### config.mk
export PLATFORM = ihp-sg13g2
export DESIGN_NAME = pc_gen
export DESIGN_NICKNAME = d
export VERILOG_FILES = /design/src/rtl/pc_gen.sv
export SDC_FILE = /design/constraint.sdc
export NUM_CORES = 1
export LEC_CHECK = 0
export BUFFER_PORTS_ARGS = -buffer_cell sg13g2_buf_2
export CAP_MARGIN = 20
export CORE_MARGIN = 20
export CORE_UTILIZATION = 52
export DETAILED_ROUTE_END_ITERATION = 16
export PLACE_DENSITY = 0.82
export SYNTH_ARGS = -nofsm -noshare
export SYNTH_HDL_FRONTEND = slang
export SYNTH_SLANG_ARGS = --single-unit
### constraint.sdc
create_clock -name clk -period 1.6 [get_ports clk]
set_input_delay 0.08 -clock clk [delete_from_list [all_inputs] [get_ports clk]]
set_output_delay 0.08 -clock clk [all_outputs]
set_load 0.02 [all_outputs]
### src/rtl/pc_gen.sv
// rtl/pc_gen.sv - fetch-stage program counter and next-PC generator
module pc_gen #(
    parameter int              XLEN         = 32,
    parameter logic [XLEN-1:0] RESET_VECTOR = '0,
    parameter logic [XLEN-1:0] TRAP_VECTOR  = XLEN'(32'h0000_0100),
    parameter int              INSN_BYTES   = 4,
    parameter int              ALIGN_BITS   = 2
) (
    input  logic            clk,
    input  logic            rst,
    input  logic            stall,
    input  logic            halt,
    input  logic            resume,
    input  logic            branch_taken,
    input  logic [XLEN-1:0] branch_target,
    input  logic            jump,
    input  logic [XLEN-1:0] jump_target,
    input  logic            trap,
    input  logic            trap_ret,
    input  logic            fetch_ready,
    output logic [XLEN-1:0] pc_out,
    output logic [XLEN-1:0] pc_plus,
    output logic            fetch_valid,
    output logic [XLEN-1:0] epc_out,
    output logic            misaligned
);

    localparam logic [XLEN-1:0] ALIGN_MASK =
        (ALIGN_BITS == 0) ? '0 : XLEN'((64'd1 << ALIGN_BITS) - 64'd1);

    typedef enum logic [1:0] {
        BOOT   = 2'd0,
        RUN    = 2'd1,
        HALTED = 2'd2
    } state_t;

    state_t          r_state;
    logic [XLEN-1:0] r_pc;
    logic [XLEN-1:0] r_epc;
    logic            r_fetch_valid;
    logic            r_misaligned;

    logic            w_redirect;
    logic            w_soft_redirect;
    logic [XLEN-1:0] w_target;
    logic            w_target_bad;

    assign w_soft_redirect = trap_ret | jump | branch_taken;
    assign w_redirect      = trap | w_soft_redirect;

    always_comb begin
        w_target = branch_target;
        if (trap_ret) begin
            w_target = r_epc;
        end else if (jump) begin
            w_target = jump_target;
        end
        w_target_bad = |(w_target & ALIGN_MASK);
    end

    always_ff @(posedge clk or posedge rst) begin
        if (rst) begin
            r_state       <= BOOT;
            r_pc          <= RESET_VECTOR;
            r_epc         <= '0;
            r_fetch_valid <= 1'b0;
            r_misaligned  <= 1'b0;
        end else begin
            r_misaligned <= 1'b0;
            case (r_state)
                BOOT: begin
                    r_state       <= RUN;
                    r_fetch_valid <= 1'b1;
                end
                RUN: begin
                    if (trap) begin
                        r_pc  <= TRAP_VECTOR;
                        r_epc <= r_pc;
                    end else if (w_soft_redirect && w_target_bad) begin
                        // A bad target faults at the instruction that requested it
                        r_pc         <= TRAP_VECTOR;
                        r_epc        <= r_pc;
                        r_misaligned <= 1'b1;
                    end else if (w_soft_redirect) begin
                        r_pc <= w_target;
                    end else if (!stall && fetch_ready) begin
                        r_pc <= pc_plus;
                    end
                    if (halt && !w_redirect) begin
                        r_state       <= HALTED;
                        r_fetch_valid <= 1'b0;
                    end
                end
                HALTED: begin
                    if (trap) begin
                        r_pc          <= TRAP_VECTOR;
                        r_epc         <= r_pc;
                        r_state       <= RUN;
                        r_fetch_valid <= 1'b1;
                    end else if (resume) begin
                        r_state       <= RUN;
                        r_fetch_valid <= 1'b1;
                    end
                end
                default: begin
                    r_state       <= BOOT;
                    r_fetch_valid <= 1'b0;
                end
            endcase
        end
    end

    assign pc_out      = r_pc;
    assign pc_plus     = r_pc + XLEN'(INSN_BYTES);
    assign epc_out     = r_epc;
    assign fetch_valid = r_fetch_valid;
    assign misaligned  = r_misaligned;

endmodule
Word-level counts from Yosys, hierarchy flattened
Cells that the tools add are included.
{ "word_totals": {"regBits": 68, "out_inout_bits": 98, "elab_cells": 50} }
{ "classes": {"n_addsub": 1, "n_eq_ne": 7, "n_mux": 23, "bitwise": 3, "reduce_logical": 11} }
{ "ops": {"columns": ["operator", "count"], "rows": [
  ["32-bit 2-to-1 mux", 10],
  ["32-bit case mux with 2 select lines", 2],
  ["32-bit by 3-bit adder with 32-bit output (second input constant)", 1],
  ["1-bit 2-to-1 mux", 6],
  ["2-bit 2-to-1 mux", 3],
  ["3-bit inequality test (second input constant)", 2],
  ["2-bit case mux with 3 select lines", 1],
  ["3-bit AND reduction", 2],
  ["5-bit inequality test (second input constant)", 1],
  ["2-bit inequality test (second input constant)", 2],
  ["1-bit logical AND", 3],
  ["1-bit bitwise OR", 3],
  ["1-bit case mux with 3 select lines", 1],
  ["2-bit by 1-bit == test with 1-bit output (second input constant)", 1],
  ["2-bit == test (second input constant)", 1],
  ["1-bit logical NOT", 2],
  ["2-bit logical NOT", 1],
  ["2-bit AND reduction", 1],
  ["2-bit nonzero test", 1],
  ["2-bit OR reduction", 1]
]} }

Logic depth before layout (Yosys ltp)
Gate-level depths: netlist of the first run.
{ "depth": {"ltp_word": 7, "depth_mapped": 9, "ltp_nobuf": 5} }

Worst setup path before layout of the first run
No wires, ideal clock.
{ "synth_timing": {"kind": "reg-to-reg", "startpoint": "register r_pc[11], in the netlist pc_out[11]", "endpoint": "register r_pc[30], in the netlist pc_out[30]", "arrival_ns": 1.183, "setup_slack_ns": 0.289, "path_stages_with_launch": 10, "path_buffers": 4, "cell_sequence": "dfrbpq_1 buf_8 and4_1 buf_4 and3_1 buf_2 buf_8 nand4_1 o21ai_1 nand3_1"} }
{ "synth_between": {"elab_chain_len": 6} }
{ "synth_lines": {"columns": ["element", "line_no", "source"], "rows": [
  ["start, declared", "38", "logic [XLEN-1:0] r_pc;"],
  ["start signal, assigned", "85", "r_pc <= w_target;"],
  ["start signal, assigned", "87", "r_pc <= pc_plus;"],
  ["32-bit by 3-bit adder with 32-bit output", "114", "assign pc_plus = r_pc + XLEN'(INSN_BYTES);"],
  ["32-bit 2-to-1 mux", "86", "end else if (!stall && fetch_ready) begin"],
  ["32-bit 2-to-1 mux", "84", "end else if (w_soft_redirect) begin"],
  ["32-bit 2-to-1 mux", "79", "end else if (w_soft_redirect && w_target_bad) begin"],
  ["32-bit 2-to-1 mux", "76", "if (trap) begin"],
  ["32-bit case mux with 2 select lines", "70", "case (r_state)"]
]} }
Every way passes these cells. The select of a mux whose other input is x is not followed.
A chain may end at the register's enable or synchronous reset.

Worst setup path after layout of the first run
{ "layout_timing": {"startpoint": "register r_pc[4], in the netlist pc_out[4]", "endpoint": "output pc_plus[31]"} }
{ "layout_between": {"elab_chain_len": 1} }
{ "layout_lines": {"columns": ["element", "line_no", "source"], "rows": [
  ["32-bit by 3-bit adder with 32-bit output", "114", null],
  ["end, declared", "22", "output logic [XLEN-1:0] pc_plus,"]
]} }
Every way passes these cells.

==> metrics.md, run 1 <==
| Metric | Value |
|---|---|
| Crit path time final | roughly 1.6 ns |
| GRT Util Overall | 10.8% |
| First-pass GRT wire length | 32,400 um |
| Vias in the first global route | 4,544 |
| Clock-pin slew on the worst setup and hold paths | approximately 0.03 ns |
| # DRC | 0 |
| Setup Viol. Count Final | 1 |
| Grt ovf | 0 |
| VDD IR-drop max | 6900 uV |
| DRT Wirelength | between 20,000 and 25,000 um |
| Synth-to-layout area growth | 25.0% |
| WS Path Type | register to primary output |
| Synth Warn # | 1 |
| Diodes inserted | 0 |
| Min setup slack post-route | -0.0108 ns |
| Clock Sinks | 63 |
| Die Ht | roughly 160 um |
| CTS tree | done |
| Fillers | 797 |
| DRT Pass-1 Iters | 5 |
| Failing checks | fanout limit, setup timing |
| # Taps | 0 |
| CTS Buffer Depth | 2 |
| LEAKAGE | between 300 and 400 nW |
| Synth area leaders | dfrbpq_1 39%, o21ai_1 8.5%, mux2_1 6.8% |
| Number of DRC markers in iteration 0 | ~380 |
| Synth Register Bits | 63 |
| Mapped Cells | between 500 and 600 |
| Max Cap Viol | 0 |
| WHS | roughly 0.047 ns |
| Final #Nets | 820 |
| Unrepaired setup endpoints after global routing | yes |
| Cell area after synthesis | 8000 um2 |
| Period utilisation layout | 101% |
| CTS Root Cell | buf_4 |
| Final HPWL DP | roughly 18,000 um |
| Post-synth top cells | 75 x o21ai_1, 63 x dfrbpq_1, 36 x nand2_1 |
| Share of cells above drive strength 1 | 30.5% |
| Count of different cell masters after synthesis | 32 |
| TritonCTS Buffers | 17 |
| CTS HTree Levels | 4 |
| Leading area contributor after synthesis | dfrbpq_1 |
| Synthesized area per cell | 15.7 um2 |
| Num ports | 172 |
| Worst path max stage delay | 0.22 ns |
| Critical path arrival | 1.53 ns |
| Setup TNS | -0.0108 ns |
| # rows | 32 |
| Hold Vio Cnt, Final | 0 |
| Clock skew | 0.00456 ns |
| Worst-Margin Slew | 0.315 ns |
| Run status | finished, violations left |
| Clock Latency Late Sink | 0.33 ns |
| Die Wd | roughly 160 um |
| Top-count cell post-synth | o21ai_1 |
| DR vias/cell | 6.60 |
| Hold Crit Class | primary input to register |
| Worst EP required | 1.52 ns |
| Gpl congestion | 0.562 |
| Worst Setup End Kind | primary output |
| Final Util | 66.8% |
| Worst path cell trace | and4_1 -> and3_2 -> buf_1 -> nand4_1 -> xnor2_1 -> buf_2 |
| Per-cell routed wire length | 30.0 um |
| P per Cell Area | between 400 and 500 nW/um2 |
| Peak fanout along the critical path | 5 |
| Worst setup SP type | register |
| Synth top area share | approximately two fifths |
| Sequential-to-total area share from yosys stat | around two fifths |
| Max-fanout violation count | 1 |
| Port Buffer Count | 165 |
| Critical Path Slowest Stage Cell | and4_1 |
| Main synth FF type | dfrbpq_1 |
| R2R Setup Slk | 0.15 ns |
| DIE AREA | 26,900 um2 |
| Rel. slew slack | ~87% |
| Post-route ant nets | 0 |
| Core Area | 15,000 um2 |
| Max-slew violation count | 0 |
| Peak Freq | 0.621 GHz |
| Initial antenna violation count | 0 |
| Via count | 4,914 |
| Starting density of the core | 53.4% |
| Largest net degree at the start of global routing | 17 |
kinds of logic (layout without fill, tap and decap cells):
group | Yosys count | after routing | share of synthesized area, %
DFF | 63 | 63 | 38.6
muxes | 30 | 30 | 6.80
buffers and inverters | 87 | 318 | 13.2
xor gates and xnor gates | 29 | 29 | 5.26
other | 1 | 6 | 0.0907
and+or+nand+nor | 166 | 166 | 19.7
AOI/OAI and AO/OA | 133 | 133 | 16.4
placed cells by master, fill, tap and decap left out, types with 10 or more instances in the layout:
cell | synthesis | routed
buf_2 | 9 | 185
buf_1 | 29 | 85
o21ai_1 | 75 | 75
dfrbpq_1 | 63 | 53
nand2_1 | 36 | 35
a22oi_1 | 32 | 32
mux2_1 | 30 | 30
nand3_1 | 26 | 26
nor2_1 | 24 | 24
inv_1 | 21 | 22
nand4_1 | 22 | 22
xnor2_1 | 22 | 22
buf_8 | 13 | 21
a21oi_1 | 17 | 17
dfrbpq_2 | 0 | 10
path summary, 6_finish.rpt:
kind,from,to,cells after the start
max,pc_out[4],pc_plus[31],6
min reg2reg,epc_out[23],epc_out[23],1
max in group asynchronous,rst,epc_out[2],6
max reg2reg,pc_out[4],pc_out[23],9
min in group asynchronous,rst,epc_out[29],3
min,halt,fetch_valid,4
area by class of cell:
cell class              count  area [um2]  share of cell area (%)
multi-input cells         358        3860                    38.6
clock buffers              17         392                    3.92
inverters                  21         114                    1.14
repair buffers            279        2480                    24.8
flip-flops and latches     63        3100                    31.0
clock inverters             1        5.44                  0.0544
tie cells                   6        43.5                   0.435
stage by stage:
| stage | power [W] | worst slack [ns] | instances | instance area [um2] |
|---|---|---|---|---|
| 4_1_cts | 0.00440 | -0.00680 | 723 | 9760 |
| 6_report | 0.00441 | -0.0108 | 745 | 10000 |
| 2_1_floorplan | 0.00293 | 0.208 | 514 | 8040 |
| 3_5_place_dp | 0.00319 | 0.104 | 691 | 9210 |
| 5_1_grt | 0.00455 | -0.0868 | 745 | 10000 |
| 3_3_place_gp | 0.00317 | 0.206 | 691 | 9210 |
flip-flops by register name, indices dropped and copies added (netlist names):
signal / count
pc_out: 30
epc_out: 30
r_state: 1
misaligned: 1
fetch_valid: 1
routing by layer:
layer	global-route usage, %	wire (um)	vias up
Metal2	28.2	11500	2287
Metal4	0.581	1580	6
Metal5	0	37	-
Metal1	-	-	2330
Metal3	15.8	9230	291
worst max-delay path: cells and delay by family, from the launching register on:
kind,cells,cell delay (ns)
xor+xnor,1,0.16
buf+inv,2,0.23
flops,1,0.20
simple gates,3,0.61
report_power, final:
part | switching (W) | internal (W)
clock | 0.000456 | 0.000754
combinational | 0.000457 | 0.000336
sequential | 0.0000834 | 0.00232
total | 0.000996 | 0.00341
repair_timing:
| item | CTS | global route |
|---|---|---|
| endpoints found under the hold margin | 2 | 2 |
| pin swaps | 7 | 16 |
| hold buffers | 3 | 1 |
| gates resized for setup | 15 | 15 |
| setup endpoints to repair | 15 | 15 |
| setup buffers | 11 | 23 |
Note: power is estimated with default switching activity, not from simulation.
==> run 2, diff against run 1 <==
Settings changed: PLACE_DENSITY 0.82 to unset, PLACE_DENSITY_LB_ADDON set to 0.1.
==> run 2 against run 1 <==
Net effect: the run ends with fanout limit unresolved; flip-flop and latch count unchanged; first-iteration DRC count down 27%; count of clock-buffer cells in the layout is the same; routed wire length rose by 0.30%; die area did not move; clock skew rose by 0.0039 ns; utilization is 1.1 points higher; combinational power barely moved; critical path type unchanged; largest cell class unchanged.
==> metrics.md, run 2 (synthesized netlist as in run 1, its figures left out) <==
| Metric | Value |
|---|---|
| Run status | finished, violations left |
| Failing checks | fanout limit |
| CTS Buffer Depth | 2 |
| Critical path arrival | 1.52 ns |
| # Taps | 0 |
| GRT Util Overall | 10.9% |
| CTS Root Cell | buf_4 |
| Fillers | between 800 and 900 |
| CTS HTree Levels | 4 |
| Final HPWL DP | 17,200 um |
| # rows | 32 |
| Crit path time final | 1.60 ns |
| Hold path cells | 4 |
| First-pass GRT wire length | 32,700 um |
| DIE AREA | 26,900 um2 |
| Share of cells above drive strength 1 | 30.9% |
| Num ports | 172 |
| DRT Wirelength | 22,400 um |
| Grt ovf | 0 |
| Commonest non-fill, non-tap cell in the layout | buf_2 |
| Diodes inserted | 0 |
| Initial antenna violation count | 0 |
| DP Area | 9210 um2 |
| R2r startpoint | pc_out[22] |
| P per Cell Area | 434 nW/um2 |
| Per-cell routed wire length | approximately 30 um |
| Via count | 4,644 |
| Most frequent cells in the layout | 182 x buf_2, 101 x buf_1, 75 x o21ai_1 |
| TritonCTS Buffers | 17 |
| Min setup slack post-route | ~0.0024 ns |
| Largest net degree at the start of global routing | 17 |
| Die Ht | about 160 um |
| Hold Vio Cnt, Final | 0 |
| Hold path start | halt |
| Hold Crit Class | primary input to register |
| Clock-pin slew on the worst setup and hold paths | ~0.030 ns |
| Vias in the first global route | 4,721 |
| Rel. slew slack | approximately 85% |
| Clock Sinks | 63 |
| Port Buffer Count | 165 |
| DR vias/cell | a little over 6 |
| Unrepaired setup endpoints after global routing | yes |
| Reg2reg end | pc_out[23] |
| R2R Setup Slk | 0.12 ns |
| Metal4 WL | 972 um |
| Gpl congestion | around 0.6 |
| Max Cap Viol | 0 |
| Die Wd | 164 um |
| Starting density of the core | 53.4% |
| Number of DRC markers in iteration 0 | around 280 |
| CTS tree | done |
| Clock Latency Late Sink | between 0.3 and 0.4 ns |
| Final Instance Area | between 10,000 and 15,000 um2 |
| Peak fanout along the critical path | 5 |
| Metal2 WL | around 11,000 um |
| Period utilisation layout | 99.8% |
| Max-slew violation count | 0 |
| Worst setup SP type | register |
| # DRC | 0 |
| Final #Nets | about 840 |
| LEAKAGE | around 360 nW |
| Post-route ant nets | 0 |
| Peak Freq | 0.626 GHz |
| Worst EP required | 1.52 ns |
| Hold Path End | fetch_valid |
| WS Path Type | register to primary output |
| Register area | about 3100 um2 |
| Dpl cells | 688 |
| Non-filler cells, final | 761 |
| VDD IR-drop max | 11,000 uV |
| Worst-Margin Slew | 0.366 ns |
| Worst Setup End Kind | primary output |
| FF-to-FF path depth | 14 |
| DR WL Metal3 | 10,400 um |
| Footprint of the multi-input gates | about 3900 um2 |
| Synth-to-layout area growth | 27.0% |
| DRT Pass-1 Iters | 4 |
| Max-fanout violation count | 1 |
| Clock skew | 0.00845 ns |
| Setup Viol. Count Final | 0 |
| Pre-CTS setup slack | 0.149 ns |
| Core Area | around 15,000 um2 |
[run 2: cell types whose count changed in the layout (fill, tap and decap cells not counted), moves of 2 or more]
cell / change
and4_2: +2
buf_4: +3
dfrbpq_2: +2
buf_1: +16
dfrbpq_1: -2
and4_1: -2
buf_2: -3
[run 2: worst max-delay path: stages, from the launching register on]
cell      delay [ns]
dfrbpq_2        0.21
nand4_1         0.16
buf_1           0.11
nor4_2          0.08
buf_2           0.14
buf_1           0.09
nand4_1         0.14
xnor2_1         0.13
buf_2           0.11
[run 2: worst max-delay path by stage]
| stage | from | endpoint | slack [ns] | depth (start not counted) |
|---|---|---|---|---|
| after floorplan | rst | epc_out[10] | 0.21 | 1 |
| after global placement | pc_out[7] | pc_out[29] | 0.23 | 6 |
| after detailed placement | pc_out[6] | pc_plus[21] | 0.15 | 6 |
| after CTS | pc_out[3] | pc_plus[21] | -0.02 | 6 |
| after global routing | pc_out[22] | pc_plus[28] | -0.14 | 8 |
| final | pc_out[22] | pc_plus[31] | 0.002 | 8 |
[run 2: area by class of cell]
class                   count  area share (%)
clock buffers              17            3.86
clock inverters             1          0.0536
inverters                  21            1.12
multi-input cells         358            38.2
flip-flops and latches     63            30.6
tie cells                   6           0.428
repair buffers            295            25.8
[run 2: repair_timing]
item | in CTS | in global routing
pin swaps | 12 | 22
hold endpoints to repair | 2 | 0
hold buffers | 3 | 0
setup buffers | 26 | 29
resized for setup | 15 | 20
setup endpoints to repair | 17 | 19
[run 2: through the flow]
step / hold slack (ns) / utilization [%] / TNS (ns) / total power (W)
6_report: 0.0294 / 67.9 / 0 / 0.00441
5_1_grt: 0.0349 / 67.9 / -0.692 / 0.00456
4_1_cts: 0.0194 / 65.9 / -0.0216 / 0.00441
3_5_place_dp: 0.249 / 61.5 / 0 / 0.00320
3_3_place_gp: 0.245 / 61.5 / 0 / 0.00318
2_1_floorplan: 0.193 / - / 0 / 0.00293
[run 2: power breakdown]
part           total (W)  internal, W  switching [W]
combinational   0.000792     0.000338       0.000453
clock            0.00121     0.000754       0.000455
sequential       0.00241      0.00232      0.0000849
[run 2: per-layer routing]
layer	global-route usage [%]	part of all wire, %
Metal3	18.4	46
Metal5	0	0.040
Metal2	25.8	49
Metal4	0.0513	4.3
==> run 3, diff against run 2 <==
Settings changed: CTS_BUF_LIST set to sg13g2_buf_8 sg13g2_buf_16.
==> run 3 against run 2 <==
Net effect: the flow still finishes with violations (fanout limit); global-route usage is 0.12 points lower; sequential power hardly changed; routed wire length is 2.4% lower; largest cell class unchanged.
==> metrics.md, run 3 (synthesized netlist as in run 1, its figures left out) <==
| Metric | Value |
|---|---|
| Run status | finished, violations left |
| Failing checks | fanout limit |
| Starting density of the core | around 53% |
| Synth-to-layout area growth | 28.3% |
| Die Ht | 164 um |
| First-pass GRT wire length | 32,300 um |
| Rel. slew slack | 85.3% |
| Via count | 4,528 |
| Commonest non-fill, non-tap cell in the layout | buf_2 |
| Per-cell routed wire length | 29.6 um |
| Worst Setup End Kind | primary output |
| Metal2 WL | 10,700 um |
| VDD IR-drop max | between 15,000 and 20,000 uV |
| GRT Util Overall | 10.8% |
| Number of DRC markers in iteration 0 | 273 |
| Peak Freq | 0.648 GHz |
| Most frequent cells in the layout | 184 x buf_2, 83 x buf_1, 75 x o21ai_1 |
| Critical path arrival | ~1.5 ns |
| Peak fanout along the critical path | 6 |
| Clock skew | 0.00255 ns |
| Final HPWL DP | 17,200 um |
| CP startpoint | pc_out[8] |
| Non-filler cells, final | 739 |
| Port Buffer Count | about 170 |
| Hold path start | resume |
| Die Wd | around 160 um |
| Vias in the first global route | 4,683 |
| P per Cell Area | 513 nW/um2 |
| DRT Wirelength | 21,900 um |
| Core Area | roughly 15,000 um2 |
| Hold path cells | 3 |
| DR vias/cell | a little over 6 |
| CTS Root Cell | buf_8 |
| Max Cap Viol | 0 |
| R2R Setup Slk | about 0.15 ns |
| CTS tree | done |
| Worst setup SP type | register |
| Period utilisation layout | 96.4% |
| Dpl cells | 688 |
| Setup Viol. Count Final | 0 |
| CTS Buffer Depth | 2 |
| DIE AREA | 26,900 um2 |
| DRT Pass-1 Iters | 4 |
| DR WL Metal3 | between 10,000 and 15,000 um |
| # DRC | 0 |
| Worst EP required | 1.52 ns |
| Largest net degree at the start of global routing | 17 |
| Clock-pin slew on the worst setup and hold paths | 0.03 ns |
| Setup TNS | 0 ns |
| Max-slew violation count | 0 |
| Grt ovf | 0 |
| Hold Path End | fetch_valid |
| # rows | 32 |
| Hold Vio Cnt, Final | 0 |
| TritonCTS Buffers | 17 |
| Initial antenna violation count | 0 |
| Max-fanout violation count | 1 |
| Num ports | roughly 170 |
| Clock Sinks | 63 |
| Crit path time final | approximately 1.5 ns |
| # Taps | 0 |
| Metal4 WL | 928 um |
| Share of cells above drive strength 1 | 30.4% |
| Worst-Margin Slew | 0.369 ns |
| Final #Nets | 814 |
| WHS | 0.0211 ns |
| Clock Latency Late Sink | 0.29 ns |
| CTS HTree Levels | 4 |
| R2r startpoint | fetch_valid |
| Gpl congestion | between 0.5 and 0.6 |
| Reg2reg end | pc_out[15] |
| Diodes inserted | 0 |
| WS Path Type | register to primary output |
| Hold Crit Class | primary input to register |
| Post-route ant nets | 0 |
| FF-to-FF path depth | 7 |
| LEAKAGE | 359 nW |
-- run 3: cell types whose count changed in the layout (fill, tap and decap cells not counted), moves of 2 or more --
cell / delta
buf_1: -18
buf_8: -18
buf_16: +16
buf_4: -3
dfrbpq_1: +3
dfrbpq_2: -3
buf_2: +2
nand2_1: +2
nand2_2: -2
-- run 3: through the flow --
stage	util [%]	area, um2	power [W]	setup WS (ns)
final	68.5	10300	0.00527	0.0573
after floorplan	-	8040	0.00293	0.208
after CTS	67.4	10100	0.00528	0.000915
after detailed placement	61.5	9210	0.00320	0.149
after global placement	61.5	9210	0.00318	0.232
after global routing	68.5	10300	0.00542	-0.0129
-- run 3: what timing repair did --
action | in CTS | in global routing
setup buffers | 12 | 19
pin swaps | 9 | 14
setup endpoints to repair | 16 | 14
cloned | 0 | 0
hold buffers | 2 | 0
resized for setup | 11 | 11
hold endpoints to repair | 1 | 0
-- run 3: cell type report --
cell class,count,area [um2]
flip-flops and latches,63,3100
clock inverters,1,5.44
clock buffers,17,749
multi-input cells,358,3860
tie cells,6,43.5
repair buffers,273,2390
inverters,21,114
fillers,803,4710
-- run 3: layer usage --
metal / up-vias / track usage [%] / share of wire [%]
Metal1: 2314 / - / -
Metal2: 2077 / 25.6 / 49
Metal3: 137 / 18.1 / 47
Metal4: 0 / 0.0855 / 4.2
Metal5: - / 0 / 0
-- run 3: worst max path at each step --
| stage | end | slack, ns | cells past startpoint |
|---|---|---|---|
| 6_report | pc_plus[31] | 0.06 | 7 |
| 5_1_grt | pc_plus[28] | -0.01 | 7 |
| 4_1_cts | pc_plus[21] | 0.0009 | 6 |
| 3_5_place_dp | pc_plus[21] | 0.15 | 6 |
| 3_3_place_gp | pc_out[29] | 0.23 | 6 |
| 2_1_floorplan | epc_out[10] | 0.21 | 1 |
-- run 3: where the power goes --
group	switching, W	internal (W)	total [W]
combinational	0.000453	0.000335	0.000789
clock	0.000581	0.00149	0.00208
sequential	0.0000836	0.00232	0.00241
-- run 3: critical path, cell delays in order (launching register included) --
cell      delay [ns]
dfrbpq_1        0.23
and3_2          0.18
and3_2          0.20
buf_1           0.10
buf_1           0.08
nand4_1         0.14
xnor2_1         0.13
buf_2           0.11
